===== src/rtl/vend_controller_pkg.sv =====
// Shared types for the vending controller: FSM state encoding and coin codes.
package vend_controller_pkg;

  typedef enum logic [2:0] {
    ST_IDLE    = 3'd0,
    ST_COLLECT = 3'd1,
    ST_CHECK   = 3'd2,
    ST_VEND    = 3'd3,
    ST_CHANGE  = 3'd4
  } state_e;

  localparam logic [1:0] COIN_NONE = 2'b00;
  localparam logic [1:0] COIN_A    = 2'b01;
  localparam logic [1:0] COIN_B    = 2'b10;
  localparam logic [1:0] COIN_C    = 2'b11;

  function automatic logic is_busy(input state_e s);
    return (s == ST_CHECK) || (s == ST_VEND) || (s == ST_CHANGE);
  endfunction

endpackage


===== src/rtl/vend_controller_if.sv =====
// Coin/selection/change handshake plus comparator hookup for the vending controller.
interface vend_controller_if #(parameter int N = 4);
  logic         coin_valid;
  logic [1:0]   coin_code;
  logic         sel_valid;
  logic [N-1:0] sel_price;
  logic         cancel;
  logic         change_ack;
  logic [N-1:0] cmp_out;
  logic [N-1:0] credit;
  logic [N-1:0] price;
  logic         dispense;
  logic         change_valid;
  logic [N-1:0] change_amt;
  logic         insufficient;
  logic         coin_reject;
  logic         busy;

  modport slave (
    input  coin_valid, coin_code, sel_valid, sel_price, cancel, change_ack, cmp_out,
    output credit, price, dispense, change_valid, change_amt, insufficient, coin_reject, busy
  );

  modport master (
    output coin_valid, coin_code, sel_valid, sel_price, cancel, change_ack, cmp_out,
    input  credit, price, dispense, change_valid, change_amt, insufficient, coin_reject, busy
  );
endinterface


===== src/rtl/vend_controller_coin_decoder.sv =====
// Combinational coin code to unit value; code 00 means no coin.
module vend_controller_coin_decoder
  import vend_controller_pkg::*;
#(
  parameter int N       = 4,
  parameter int COIN_V1 = 1,
  parameter int COIN_V2 = 2,
  parameter int COIN_V3 = 5
) (
  input  logic [1:0]   coin_code,
  output logic [N-1:0] value,
  output logic         code_valid
);
  always_comb begin
    value      = '0;
    code_valid = 1'b1;
    unique case (coin_code)
      COIN_A:  value = N'(COIN_V1);
      COIN_B:  value = N'(COIN_V2);
      COIN_C:  value = N'(COIN_V3);
      default: code_valid = 1'b0;
    endcase
  end
endmodule


===== src/rtl/vend_controller.sv =====
// Credit accumulation and vend sequencing FSM. Credit/price feed an external
// comparator whose eq/gt result is sampled back in CHECK.
module vend_controller
  import vend_controller_pkg::*;
#(
  parameter int N       = 4,
  parameter int COIN_V1 = 1,
  parameter int COIN_V2 = 2,
  parameter int COIN_V3 = 5
) (
  input logic              clk,
  input logic              rst_n,
  vend_controller_if.slave bus
);
  localparam logic [N-1:0] CMP_MASK = N'(3);

  state_e       state_q, state_d;
  logic [N-1:0] credit_q, credit_d;
  logic [N-1:0] price_q, price_d;
  logic [N-1:0] change_amt_q, change_amt_d;
  logic         change_valid_q, change_valid_d;
  logic         dispense_q, dispense_d;
  logic         insufficient_q, insufficient_d;
  logic         coin_reject_q, coin_reject_d;
  logic         busy_q, busy_d;

  logic [N-1:0] coin_val;
  logic         code_valid;
  logic         coin_ok;
  logic         cmp_hit;
  logic [N:0]   sum;
  logic [N-1:0] cred_new;
  logic [N-1:0] remainder;

  vend_controller_coin_decoder #(
    .N(N), .COIN_V1(COIN_V1), .COIN_V2(COIN_V2), .COIN_V3(COIN_V3)
  ) u_dec (
    .coin_code (bus.coin_code),
    .value     (coin_val),
    .code_valid(code_valid)
  );

  assign coin_ok   = bus.coin_valid & code_valid;
  assign cmp_hit   = |(bus.cmp_out & CMP_MASK);
  // Extra bit catches overflow past 2^N-1 so the coin can be refused.
  assign sum       = {1'b0, credit_q} + {1'b0, coin_val};
  assign remainder = credit_q - price_q;

  always_comb begin
    state_d        = state_q;
    credit_d       = credit_q;
    price_d        = price_q;
    change_amt_d   = change_amt_q;
    change_valid_d = change_valid_q;
    dispense_d     = 1'b0;
    insufficient_d = 1'b0;
    coin_reject_d  = 1'b0;
    cred_new       = credit_q;

    unique case (state_q)
      ST_IDLE, ST_COLLECT: begin
        if (coin_ok) begin
          if (sum[N]) begin
            coin_reject_d = 1'b1;
          end else begin
            cred_new = sum[N-1:0];
            state_d  = ST_COLLECT;
          end
        end
        credit_d = cred_new;
        // Same-cycle coin is already folded into cred_new for cancel/select.
        if (bus.cancel) begin
          if (cred_new != '0) begin
            state_d        = ST_CHANGE;
            change_amt_d   = cred_new;
            change_valid_d = 1'b1;
          end else begin
            state_d = ST_IDLE;
          end
        end else if (bus.sel_valid && (bus.sel_price != '0)) begin
          price_d = bus.sel_price;
          state_d = ST_CHECK;
        end
      end
      ST_CHECK: begin
        coin_reject_d = coin_ok;
        if (cmp_hit) begin
          dispense_d = 1'b1;
          state_d    = ST_VEND;
        end else begin
          insufficient_d = 1'b1;
          price_d        = '0;
          state_d        = (credit_q != '0) ? ST_COLLECT : ST_IDLE;
        end
      end
      ST_VEND: begin
        coin_reject_d = coin_ok;
        credit_d      = remainder;
        price_d       = '0;
        if (remainder != '0) begin
          state_d        = ST_CHANGE;
          change_amt_d   = remainder;
          change_valid_d = 1'b1;
        end else begin
          state_d = ST_IDLE;
        end
      end
      ST_CHANGE: begin
        coin_reject_d = coin_ok;
        if (bus.change_ack) begin
          credit_d       = '0;
          change_amt_d   = '0;
          change_valid_d = 1'b0;
          state_d        = ST_IDLE;
        end
      end
      default: state_d = ST_IDLE;
    endcase

    busy_d = is_busy(state_d);
  end

  always_ff @(posedge clk or negedge rst_n) begin
    if (!rst_n) begin
      state_q        <= ST_IDLE;
      credit_q       <= '0;
      price_q        <= '0;
      change_amt_q   <= '0;
      change_valid_q <= 1'b0;
      dispense_q     <= 1'b0;
      insufficient_q <= 1'b0;
      coin_reject_q  <= 1'b0;
      busy_q         <= 1'b0;
    end else begin
      state_q        <= state_d;
      credit_q       <= credit_d;
      price_q        <= price_d;
      change_amt_q   <= change_amt_d;
      change_valid_q <= change_valid_d;
      dispense_q     <= dispense_d;
      insufficient_q <= insufficient_d;
      coin_reject_q  <= coin_reject_d;
      busy_q         <= busy_d;
    end
  end

  assign bus.credit       = credit_q;
  assign bus.price        = price_q;
  assign bus.dispense     = dispense_q;
  assign bus.change_valid = change_valid_q;
  assign bus.change_amt   = change_amt_q;
  assign bus.insufficient = insufficient_q;
  assign bus.coin_reject  = coin_reject_q;
  assign bus.busy         = busy_q;
endmodule

===== src/flat_wrapper.sv =====
// flat-port wrapper written by rule: the top's interface ports become plain ports
module vend_controller_flat import vend_controller_pkg::*;
#(
  parameter int N       = 4,
  parameter int COIN_V1 = 1,
  parameter int COIN_V2 = 2,
  parameter int COIN_V3 = 5
)
  (clk, rst_n, bus_coin_valid, bus_coin_code, bus_sel_valid, bus_sel_price, bus_cancel, bus_change_ack, bus_cmp_out, bus_credit, bus_price, bus_dispense, bus_change_valid, bus_change_amt, bus_insufficient, bus_coin_reject, bus_busy);
  vend_controller_if #(.N(N)) bus_i ();
  input logic clk;
  input logic rst_n;
  input wire logic [$bits(bus_i.coin_valid)-1:0] bus_coin_valid;
  input wire logic [$bits(bus_i.coin_code)-1:0] bus_coin_code;
  input wire logic [$bits(bus_i.sel_valid)-1:0] bus_sel_valid;
  input wire logic [$bits(bus_i.sel_price)-1:0] bus_sel_price;
  input wire logic [$bits(bus_i.cancel)-1:0] bus_cancel;
  input wire logic [$bits(bus_i.change_ack)-1:0] bus_change_ack;
  input wire logic [$bits(bus_i.cmp_out)-1:0] bus_cmp_out;
  output wire logic [$bits(bus_i.credit)-1:0] bus_credit;
  output wire logic [$bits(bus_i.price)-1:0] bus_price;
  output wire logic [$bits(bus_i.dispense)-1:0] bus_dispense;
  output wire logic [$bits(bus_i.change_valid)-1:0] bus_change_valid;
  output wire logic [$bits(bus_i.change_amt)-1:0] bus_change_amt;
  output wire logic [$bits(bus_i.insufficient)-1:0] bus_insufficient;
  output wire logic [$bits(bus_i.coin_reject)-1:0] bus_coin_reject;
  output wire logic [$bits(bus_i.busy)-1:0] bus_busy;
  assign bus_i.coin_valid = bus_coin_valid;
  assign bus_i.coin_code = bus_coin_code;
  assign bus_i.sel_valid = bus_sel_valid;
  assign bus_i.sel_price = bus_sel_price;
  assign bus_i.cancel = bus_cancel;
  assign bus_i.change_ack = bus_change_ack;
  assign bus_i.cmp_out = bus_cmp_out;
  assign bus_credit = bus_i.credit;
  assign bus_price = bus_i.price;
  assign bus_dispense = bus_i.dispense;
  assign bus_change_valid = bus_i.change_valid;
  assign bus_change_amt = bus_i.change_amt;
  assign bus_insufficient = bus_i.insufficient;
  assign bus_coin_reject = bus_i.coin_reject;
  assign bus_busy = bus_i.busy;
  vend_controller #(.N(N), .COIN_V1(COIN_V1), .COIN_V2(COIN_V2), .COIN_V3(COIN_V3)) u_core (.clk(clk), .rst_n(rst_n), .bus(bus_i));
endmodule

===== config.mk =====
export PLATFORM = ihp-sg13g2
export DESIGN_NAME = vend_controller_flat
export DESIGN_NICKNAME = d
export VERILOG_FILES = /design/src/rtl/vend_controller_pkg.sv /design/src/rtl/vend_controller_if.sv /design/src/rtl/vend_controller_coin_decoder.sv /design/src/rtl/vend_controller.sv /design/src/flat_wrapper.sv
export SDC_FILE = /design/constraint.sdc
export NUM_CORES = 1
export LEC_CHECK = 0
export BUFFER_PORTS_ARGS = -buffer_cell sg13g2_buf_2
export CAP_MARGIN = 20
export CORE_MARGIN = 20
export CORE_UTILIZATION = 49
export CTS_CLUSTER_DIAMETER = 200
export DETAILED_ROUTE_END_ITERATION = 16
export PLACE_DENSITY = 0.78
export RECOVER_POWER = 100
export SYNTH_ARGS = -nofsm -noshare
export SYNTH_HDL_FRONTEND = slang
export SYNTH_SLANG_ARGS = --single-unit

===== constraint.sdc =====
create_clock -name clk -period 1.1 [get_ports clk]
set_clock_uncertainty 0.05 [all_clocks]
set_input_delay 0 -clock clk [delete_from_list [all_inputs] [get_ports clk]]
set_output_delay 0 -clock clk [all_outputs]
set_load 0.02 [all_outputs]

=== After elaboration in Yosys (flattened, before gate mapping) ===
Cells that the tools add are included.

* Register bits after elaboration: 20
* Output and inout port bits: 17
* Word-level logic and storage cells: 83

* Add/subtract/negate cells: 2
* Eq/ne operators: 17
* Mux-type cells: 37
* Bitwise operators: 1
* Reduce and logical (&&, ||, !) cells: 17

{| class="wikitable"
|+ Operators with widths
! operator !! count
|-
| 4-bit 2-to-1 mux || 10
|-
| 4-bit case mux with 3 select lines || 3
|-
| 3-bit 2-to-1 mux || 8
|-
| 4-bit nonzero test || 4
|-
| 3-bit by 2-bit equality test with 1-bit output, second input constant || 4
|-
| 1-bit 2-to-1 mux || 12
|-
| 3-bit case mux with 4 select lines || 1
|-
| 3-bit case mux with 3 select lines || 1
|-
| 2-bit inequality test, second input constant || 4
|-
| 3-bit equality test, second input constant || 2
|-
| 2-bit by 1-bit inequality test with 1-bit output, second input constant || 3
|-
| 3-bit nonzero test || 2
|-
| 3-bit OR reduction || 2
|-
| 4-bit by 3-bit adder with 5-bit output || 1
|-
| 5-bit AND reduction || 1
|-
| 2-bit equality test, second input constant || 2
|-
| 4-bit AND reduction || 1
|-
| 2-bit OR reduction || 2
|-
| 4-bit subtractor || 1
|-
| 3-bit by 1-bit equality test with 1-bit output, second input constant || 1
|-
| 3-bit logical NOT || 1
|-
| 1-bit case mux with 3 select lines || 1
|-
| 2-bit by 1-bit equality test with 1-bit output, second input constant || 1
|-
| 1-bit logical OR || 2
|-
| other kinds (4) || 4
|}

=== Logic depth before layout (Yosys ltp) ===
Gate-level depths: netlist of run 1.

* Word-level depth: 13
* Depth in mapped cells: 7
* Gate-level depth less buffers: 6

=== Cells and area by module ===
From an unflattened synthesis of run 1, not the netlist that was laid out.

* Cells, all modules: 178
* Area total of the unflattened synthesis: 2536.4 µm²

{| class="wikitable"
|+ Modules (own cells, without submodules)
! module !! instances !! cells an instance !! area an instance (µm²) !! sequential area each (µm²)
|-
| vend_controller || 1 || 172 || 2487.4 || 979.8
|-
| vend_controller_coin_decoder || 1 || 6 || 49.0 || 0.0
|}

=== Least setup slack after synthesis of run 1 ===
OpenSTA, ideal clock, no wires.

* Path kind: flip-flop to flip-flop
* From: register u_core.credit_q[1], in the netlist u_core.bus.credit[1]
* To: register u_core.change_amt_q[1], in the netlist u_core.bus.change_amt[1]
* Arrival time: 1.036 ns
* Required time: 0.928 ns
* Slack: -0.108 ns
* Cell stages (with the launch flop): 8
* Path buffers: 1
* Clock period less this slack: 1.208 ns
* Cells stage by stage: dfrbpq_1 -> buf_8 -> nand3_1 -> nand4_1 -> a221oi_1 -> nand2b_1 -> a21oi_2 -> mux2_1

* Word-level cells in the longest chain between the ends: 7
* Elaborated cells on any way between the ends: 14
* Classes of those cells: 2 x add/sub; 2 x eq/ne; 7 x mux; 3 x reduce/logical

{| class="wikitable"
|+ RTL lines
! what !! RTL line !! text
|-
| from (decl) || vend_controller.sv:18 || <nowiki>logic [N-1:0] credit_q, credit_d;</nowiki>
|-
| from (signal assigned) || vend_controller.sv:136 || <nowiki>credit_q <= credit_d;</nowiki>
|-
| 4-bit by 3-bit adder with 5-bit output || vend_controller.sv:46 || <nowiki>assign sum = {1'b0, credit_q} + {1'b0, coin_val};</nowiki>
|-
| 4-bit 2-to-1 mux || vend_controller.sv:63 || <nowiki>if (sum[N]) begin</nowiki>
|-
| 4-bit 2-to-1 mux || vend_controller.sv:62 || <nowiki>if (coin_ok) begin</nowiki>
|-
| 4-bit 2-to-1 mux || vend_controller.sv:60 || <nowiki>unique case (state_q)</nowiki>
|-
| 4-bit nonzero test / 4-bit 2-to-1 mux (equally long branches) || vend_controller.sv:73 || <nowiki>if (cred_new != '0) begin</nowiki>
|-
| 2-bit by 1-bit inequality test with 1-bit output (no line) / 4-bit 2-to-1 mux (equally long branches) || - ||
|-
| 5-bit AND reduction (no line) / 4-bit case mux with 3 select lines (equally long branches) || - ||
|-
| to (signal assigned) || vend_controller.sv:138 || <nowiki>change_amt_q <= change_amt_d;</nowiki>
|-
| to (decl) || vend_controller.sv:20 || <nowiki>logic [N-1:0] change_amt_q, change_amt_d;</nowiki>
|}

Parallel ways exist; a longest one is shown, timed or not. The select of a mux whose other input is x is not followed.
A chain may end at the register's enable or synchronous reset.

=== Worst setup path in the final report of run 1 ===
* From: register u_core.credit_q[0], in the netlist u_core.bus.credit[0]
* To: register u_core.change_amt_q[1], in the netlist u_core.bus.change_amt[1]

Same word-level chain as after synthesis.

==> flow_summary.toml, run 1 <==
[global_route]
grt_pass1_vias = 1351
grt_first_pass_wirelength_um = 8330
overall_global_routing_resource_usage_pct = 6.29
globalRoute.totalOverflow = 0
initial_antenna_violation_count = 0
pin_count_of_the_biggest_net_entering_global_routing = 9

[layout]
final_design_area_no_fill_um2 = 3030
seqCellArea_um2 = 985
final_common_cell = "sg13g2_buf_1"
layout.cells.most_common_list = "sg13g2_buf_1 (52), sg13g2_buf_2 (30), sg13g2_dfrbpq_1 (17)"
ratio_of_cells_with_drive_above_1_in_the_final_layout_pct = 19.3
multiInputGateArea_um2 = 1240
antenna_cells_inserted = 0
fillerInstances = 215
final_nets = 248
area_delta_synth_final_pct = 31.5

[timing]
finalSetupViolCount = 15
maxSlewHeadroom_pct = 89.5
setup_slack_ns = -0.161
period_needed_ns = 1.26
totalNegativeSetupSlack_ns = -1.21
final_max_slew_viol_count = 0
number_of_max_fanout_violations_in_the_final_report = 0
timing_hold_violations_final = 0
rsz0062_at_grt = "yes"
worst_pin_slew_ns = 0.262
fmax_mhz = 793
share_of_the_clock_period_used_by_the_worst_path_after_layout_pct = 115

[critical_path]
worst_setup_path_startpoint = "u_core.bus.credit[0]"
crit_path_max_fanout = 6
regToRegStartpoint = "u_core.bus.credit[0]"
critical_path.startpoint_type = "register"
critical_path.max_stage_delay_ns = 0.22
critical_path.cell_chain = "buf_2 -> nor2b_1 -> buf_1 -> xnor2_1 -> o21ai_1 -> a21oi_2 -> a21oi_2 -> mux2_1"
cp_slowest_cell = "sg13g2_dfrbpq_2"
critical_path_required_ns = 1.13
critical_path_arrival_ns = 1.29
end_kind = "register"
timing_worst_setup_path_type = "register to register"
path_common_cell = "sg13g2_a21oi_2"

[floorplan]
die_h_um = 109
well_tap_count = 0
top_level_ports = 33
rows = 17
fp.dieArea_um2 = 11800
starting_density_pct = 52.6
core-area_um2 = 4380
die-width_um = 109

[synth]
synth-seq-area-share_pct = 42.6
synthesis.yosys.warnings = 1
synth.ff_latch_count = 20
synth_cells = 148
synth_area_per_cell_um2 = 15.6
synth_fp_nets = 164
mappedNetlistArea_um2 = 2300
synth.lib_cells_used.distinct = 27

[detailed_routing]
route.antenna.remaining_nets = 0
route.metal3.wl_um = 2250
post_drt_wl_per_cell_um = 23.0
first_iter_violations = 103
routedLengthmetal2_um = 2790
postRouteWirelength_um = 5350
vias_per_cell = 5.92
drcViolationCount = 0
via_count = 1379
metal4WireLength_um = 309
dr.pass1.iters = 4

[clocking]
cts.clk_slew.worst_paths_ns = 0.07
clock_sink_count = 20
root_buffer = "sg13g2_buf_2"
cts-buffers-inserted = 5
clock_tree.htree_level_count = 2
ctsLongestPathBuffers = 2
source_to_sink_clock_delay_at_the_later_pin_of_the_worst_skew_pair_ns = 0.19
tritoncts = "built"

[pwr]
p_seq_share_pct = 41.4
leakage_power_total_nw = 104
intPower_mw = 2.43
p_comb_share_pct = 51.2
total_switching_power_mw = 1.34
power.share.clock_pct = 7.4
pwr_density_cell_nw_per_um2 = 1240
vdd.ir_drop.worst_mv = 18.1
switching_share_pct = 35.5

[worst_hold_path]
timing.hold.worst.start = "bus_sel_price[3]"
worst_hold_path_type = "input port to register"

[placed_design]
count_of_input_and_output_buffers = 30
post-dp-hpwl_um = 4170
gp_congestion = 0.535
post_dp_cell_area_um2 = 2790

[outcome]
violations_in_the_final_reports = "setup timing"
run_status = "finished, violations left"

[flow_run]
max_cap_violations = 0
==> per-layer routing <==
layer	global-route usage (%)	part of all wire, %	vias up
Metal1	-	-	701
Metal2	16.3	52	618
Metal3	9.50	42	60
Metal4	0.324	5.8	0
Metal5	0	0	-
==> worst paths after layout <==
check | end | slack, ns | cells after the start
worst min-delay path | u_core.bus.price[3] | 0.02 | 3
worst min register to register | u_core.bus.change_amt[2] | 0.26 | 2
min in group asynchronous | u_core.state_q[1] | 0.38 | 2
max in group asynchronous | u_core.bus.price[2] | 0.29 | 3
worst max-delay path | u_core.bus.change_amt[1] | -0.16 | 8
worst max register to register | u_core.bus.change_amt[1] | -0.16 | 8
==> power groups by stage <==
| stage | registers (mW) | logic, mW | clock network [mW] |
|---|---|---|---|
| floorplan | 1.73 | 1.00 | 0 |
| global placement | 1.57 | 1.72 | 0 |
| detailed placement | 1.58 | 1.80 | 0 |
| CTS | 1.56 | 1.87 | 0.291 |
| global route | 1.58 | 2.10 | 0.323 |
| finish | 1.56 | 1.93 | 0.278 |
==> cell usage after synthesis <==
| master | n | share of area (%) |
|---|---|---|
| sg13g2_a21o_1 | 4 | 2.2 |
| sg13g2_a21oi_1 | 14 | 5.5 |
| sg13g2_a21oi_2 | 1 | 0.63 |
| sg13g2_a221oi_1 | 2 | 1.3 |
| sg13g2_a22oi_1 | 1 | 0.47 |
| sg13g2_and2_1 | 7 | 2.8 |
| sg13g2_and3_1 | 1 | 0.55 |
| sg13g2_and4_1 | 1 | 0.63 |
| sg13g2_buf_4 | 2 | 1.3 |
| sg13g2_buf_8 | 2 | 2.0 |
| sg13g2_dfrbpq_1 | 20 | 43 |
| sg13g2_inv_1 | 7 | 1.7 |
| sg13g2_mux2_1 | 9 | 7.1 |
| sg13g2_nand2_1 | 10 | 3.2 |
| sg13g2_nand2b_1 | 7 | 2.8 |
| sg13g2_nand2b_2 | 1 | 0.63 |
| sg13g2_nand3_1 | 3 | 1.2 |
| sg13g2_nand3b_1 | 2 | 1.1 |
| sg13g2_nand4_1 | 4 | 1.9 |
| sg13g2_nor2_1 | 17 | 5.4 |
| sg13g2_nor2b_1 | 3 | 1.2 |
| sg13g2_nor3_1 | 7 | 2.8 |
| sg13g2_nor3_2 | 2 | 1.4 |
| sg13g2_nor4_1 | 3 | 1.4 |
| sg13g2_o21ai_1 | 10 | 3.9 |
| sg13g2_or2_1 | 2 | 0.79 |
| sg13g2_xnor2_1 | 6 | 3.8 |
==> kinds of logic (layout without fill, tap and decap cells) <==
group | count (synthesis) | after routing | synth area share [%]
flops | 20 | 20 | 42.6
buf+inv | 11 | 96 | 4.96
xor+xnor | 6 | 6 | 3.78
mux | 9 | 9 | 7.09
compound gates | 32 | 32 | 14.0
simple gates | 70 | 70 | 27.6
==> state kept, by name, indices dropped and copies added, names as in the netlist <==
signal                   cells
u_core.bus.change_amt        4
u_core.bus.credit            4
u_core.bus.price             4
u_core.state_q               3
u_core.bus.busy              1
u_core.bus.change_valid      1
u_core.bus.coin_reject       1
u_core.bus.dispense          1
u_core.bus.insufficient      1
==> what timing repair did <==
item	CTS	global route
setup endpoints to repair	15	17
endpoints found under the hold margin	7	0
pin swaps	9	2
resized for setup	4	7
setup buffers	4	5
hold buffers	5	0
==> area by class of cell <==
| type | count | area share [%] |
|---|---|---|
| sequential | 20 | 32.5 |
| clock buffer | 8 | 2.22 |
| timing repair buffer | 81 | 22.9 |
| multi-input combinational | 117 | 41.1 |
| inverter | 7 | 1.26 |
==> worst max-delay path, delay by kind of cell, from the launching register on <==
kind	cells	cell delay (ns)
simple gates	1	0.10
flops	1	0.22
mux	1	0.11
compound gates	3	0.27
buf+inv	2	0.22
xor+xnor	1	0.16
==> stage by stage <==
step	std cells	power, mW	worst slack (ns)	hold WS (ns)	utilization, %
global placement	211	3.29	-0.0409	0.0783	63.8
finish	233	3.77	-0.161	0.0158	69.1
detailed placement	211	3.38	-0.0984	0.0848	63.8
global route	233	4.01	-0.220	0.00672	69.1
floorplan	148	2.73	-0.0452	0.0101	-
CTS	228	3.72	-0.104	0.00569	68.4
No activity file was read; power rests on OpenSTA's default activity.
==> run 2, diff against run 1 <==
Settings changed: CORE_ASPECT_RATIO from default to 1.25, CORE_UTILIZATION 49 to 40, PLACE_DENSITY 0.78 to 0.63.
Clock period 1.1 ns to 1.2 ns, I/O delays scaled along.
==> run 2 against run 1 <==
The run still ends with setup timing unresolved. Critical path depth is the same. Non-clock buffer count shrank 9. Total power shrank 10%. Critical endpoint is now u_core.bus.change_amt[2].
==> flow_summary.toml, run 2 (synthesis gave the netlist of run 1 again) <==
[outcome]
run_status = "finished, violations left"
violations_in_the_final_reports = "setup timing"

[critical_path]
crit_path_max_fanout = 5
path_common_cell = "sg13g2_nand4_1"
critical_path_required_ns = 1.21
critical_path.max_stage_delay_ns = 0.20
critical_path_arrival_ns = 1.25
rrSetupSlack_ns = -0.04
critical_path.cell_chain = "nand4_1 -> nand4_1 -> buf_1 -> nand2_1 -> nand3_1 -> a221oi_1 -> buf_2 -> a21oi_1"
end_kind = "register"
r2r-end = "u_core.bus.change_amt[2]"
r2r_cells = 8
timing_worst_setup_path_type = "register to register"
regToRegStartpoint = "u_core.bus.credit[0]"
critical_path.startpoint_type = "register"
cp_slowest_cell = "sg13g2_dfrbpq_2"

[clocking]
clock_sink_count = 20
clock_tree.htree_level_count = 2
source_to_sink_clock_delay_at_the_later_pin_of_the_worst_skew_pair_ns = 0.18
ctsLongestPathBuffers = 2
cts-buffers-inserted = 5
root_buffer = "sg13g2_buf_4"
tritoncts = "built"
cts.clk_slew.worst_paths_ns = 0.04

[placed_design]
count_of_input_and_output_buffers = 30
post_dp_cell_area_um2 = 2730
gp_congestion = 0.531
place.detailed.instances = 205
post-place-ws_ns = -0.0341
post-dp-hpwl_um = 3870

[timing]
finalSetupViolCount = 2
worst_pin_slew_ns = 0.235
number_of_max_fanout_violations_in_the_final_report = 0
share_of_the_clock_period_used_by_the_worst_path_after_layout_pct = 103
timing_hold_violations_final = 0
worst_hold_slack_ns = 0.0140
maxSlewHeadroom_pct = 90.6
setup_slack_ns = -0.0378
final_max_slew_viol_count = 0
rsz0062_at_grt = "yes"
totalNegativeSetupSlack_ns = -0.0605
fmax_mhz = 808
period_needed_ns = 1.24

[global_route]
grt_first_pass_wirelength_um = 7470
globalRoute.totalOverflow = 0
pin_count_of_the_biggest_net_entering_global_routing = 9
initial_antenna_violation_count = 0
overall_global_routing_resource_usage_pct = 5.03
grt_pass1_vias = 1270

[detailed_routing]
route.antenna.remaining_nets = 0
postRouteWirelength_um = 4940
vias_per_cell = 5.90
post_drt_wl_per_cell_um = 22.3
dr.pass1.iters = 4
drcViolationCount = 0
via_count = 1305
first_iter_violations = 65

[pwr]
total_switching_power_mw = 1.15
power.share.clock_pct = 8.3
leakage_power_total_nw = 163
p_comb_share_pct = 48.5
p_seq_share_pct = 43.2
vdd.ir_drop.worst_mv = 8.16
intPower_mw = 2.23
pwr_density_cell_nw_per_um2 = 1150
switching_share_pct = 34.1

[layout]
multiInputGateArea_um2 = 1240
layout.cells.most_common_list = "sg13g2_buf_1 (46), sg13g2_buf_2 (19), sg13g2_dfrbpq_1 (17)"
ratio_of_cells_with_drive_above_1_in_the_final_layout_pct = 18.1
seqCellArea_um2 = 985
fillerInstances = 328
final_common_cell = "sg13g2_buf_1"
antenna_cells_inserted = 0
final_design_area_no_fill_um2 = 2950
final_nets = 239
area_delta_synth_final_pct = 28.1
final-instance-count-excl-fill = 221

[worst_hold_path]
timing.hold.worst.start = "bus_cmp_out[0]"
hold_path_end = "u_core.bus.dispense"
worst_hold_path_type = "input port to register"
hold_depth = 3

[floorplan]
top_level_ports = 33
rows = 21
starting_density_pct = 42.9
die-width_um = 108
core-area_um2 = 5370
well_tap_count = 0
die_h_um = 125
fp.dieArea_um2 = 13500

[flow_run]
max_cap_violations = 0
run 2: cell types whose count changed in the layout (fill, tap and decap cells not counted), sizes merged:
cell / change
buf: -11
dlygate4sd3: -1
run 2: layout make-up:
| type | instances | area share [%] |
|---|---|---|
| Multi-Input combinational cell | 117 | 42.0 |
| Clock buffer | 5 | 2.46 |
| Inverter | 7 | 1.29 |
| Timing Repair Buffer | 72 | 20.8 |
| Sequential cell | 20 | 33.4 |
run 2: routing by layer:
layer	GRT usage (%)	routed length, um	vias to the layer above
Metal4	0.139	168	0
Metal2	12.5	2620	585
Metal5	0	0	-
Metal3	7.90	2150	40
Metal1	-	-	680
run 2: repair_timing:
| item | in CTS | in global routing |
|---|---|---|
| pin swaps | 4 | 12 |
| hold buffers | 4 | 0 |
| setup endpoints to repair | 9 | 15 |
| endpoints found under the hold margin | 4 | 0 |
| gates resized for setup | 7 | 6 |
| setup buffers | 0 | 7 |
run 2: per-stage QoR:
stage	power [mW]	utilization (%)
after detailed placement	3.00	50.8
after global routing	3.60	54.9
final	3.39	54.9
after CTS	3.35	54.0
after global placement	2.97	50.8
after floorplan	2.49	-
run 2: worst max path at each step:
stage                               startpoint                        to  cells after the start
after global placement    u_core.bus.credit[1]      u_core.bus.credit[3]                      7
after CTS                 u_core.bus.credit[0]  u_core.bus.change_amt[2]                      7
after floorplan           u_core.bus.credit[1]  u_core.bus.change_amt[1]                      7
final                     u_core.bus.credit[0]  u_core.bus.change_amt[2]                      8
after global routing      u_core.bus.credit[0]  u_core.bus.change_amt[2]                      8
after detailed placement  u_core.bus.credit[1]      u_core.bus.credit[3]                      7
run 2: worst max-delay path: cells and delay by family, from the launching register on:
| kind | cells | cell delay (ns) |
|---|---|---|
| flops | 1 | 0.20 |
| buf+inv | 2 | 0.25 |
| compound gates | 2 | 0.23 |
| simple gates | 4 | 0.38 |
run 2: power groups by stage:
stage	logic, mW	registers [mW]	clock network, mW
floorplan	0.916	1.58	0
global placement	1.52	1.46	0
detailed placement	1.54	1.46	0
CTS	1.59	1.47	0.295
global route	1.79	1.49	0.317
finish	1.64	1.46	0.282
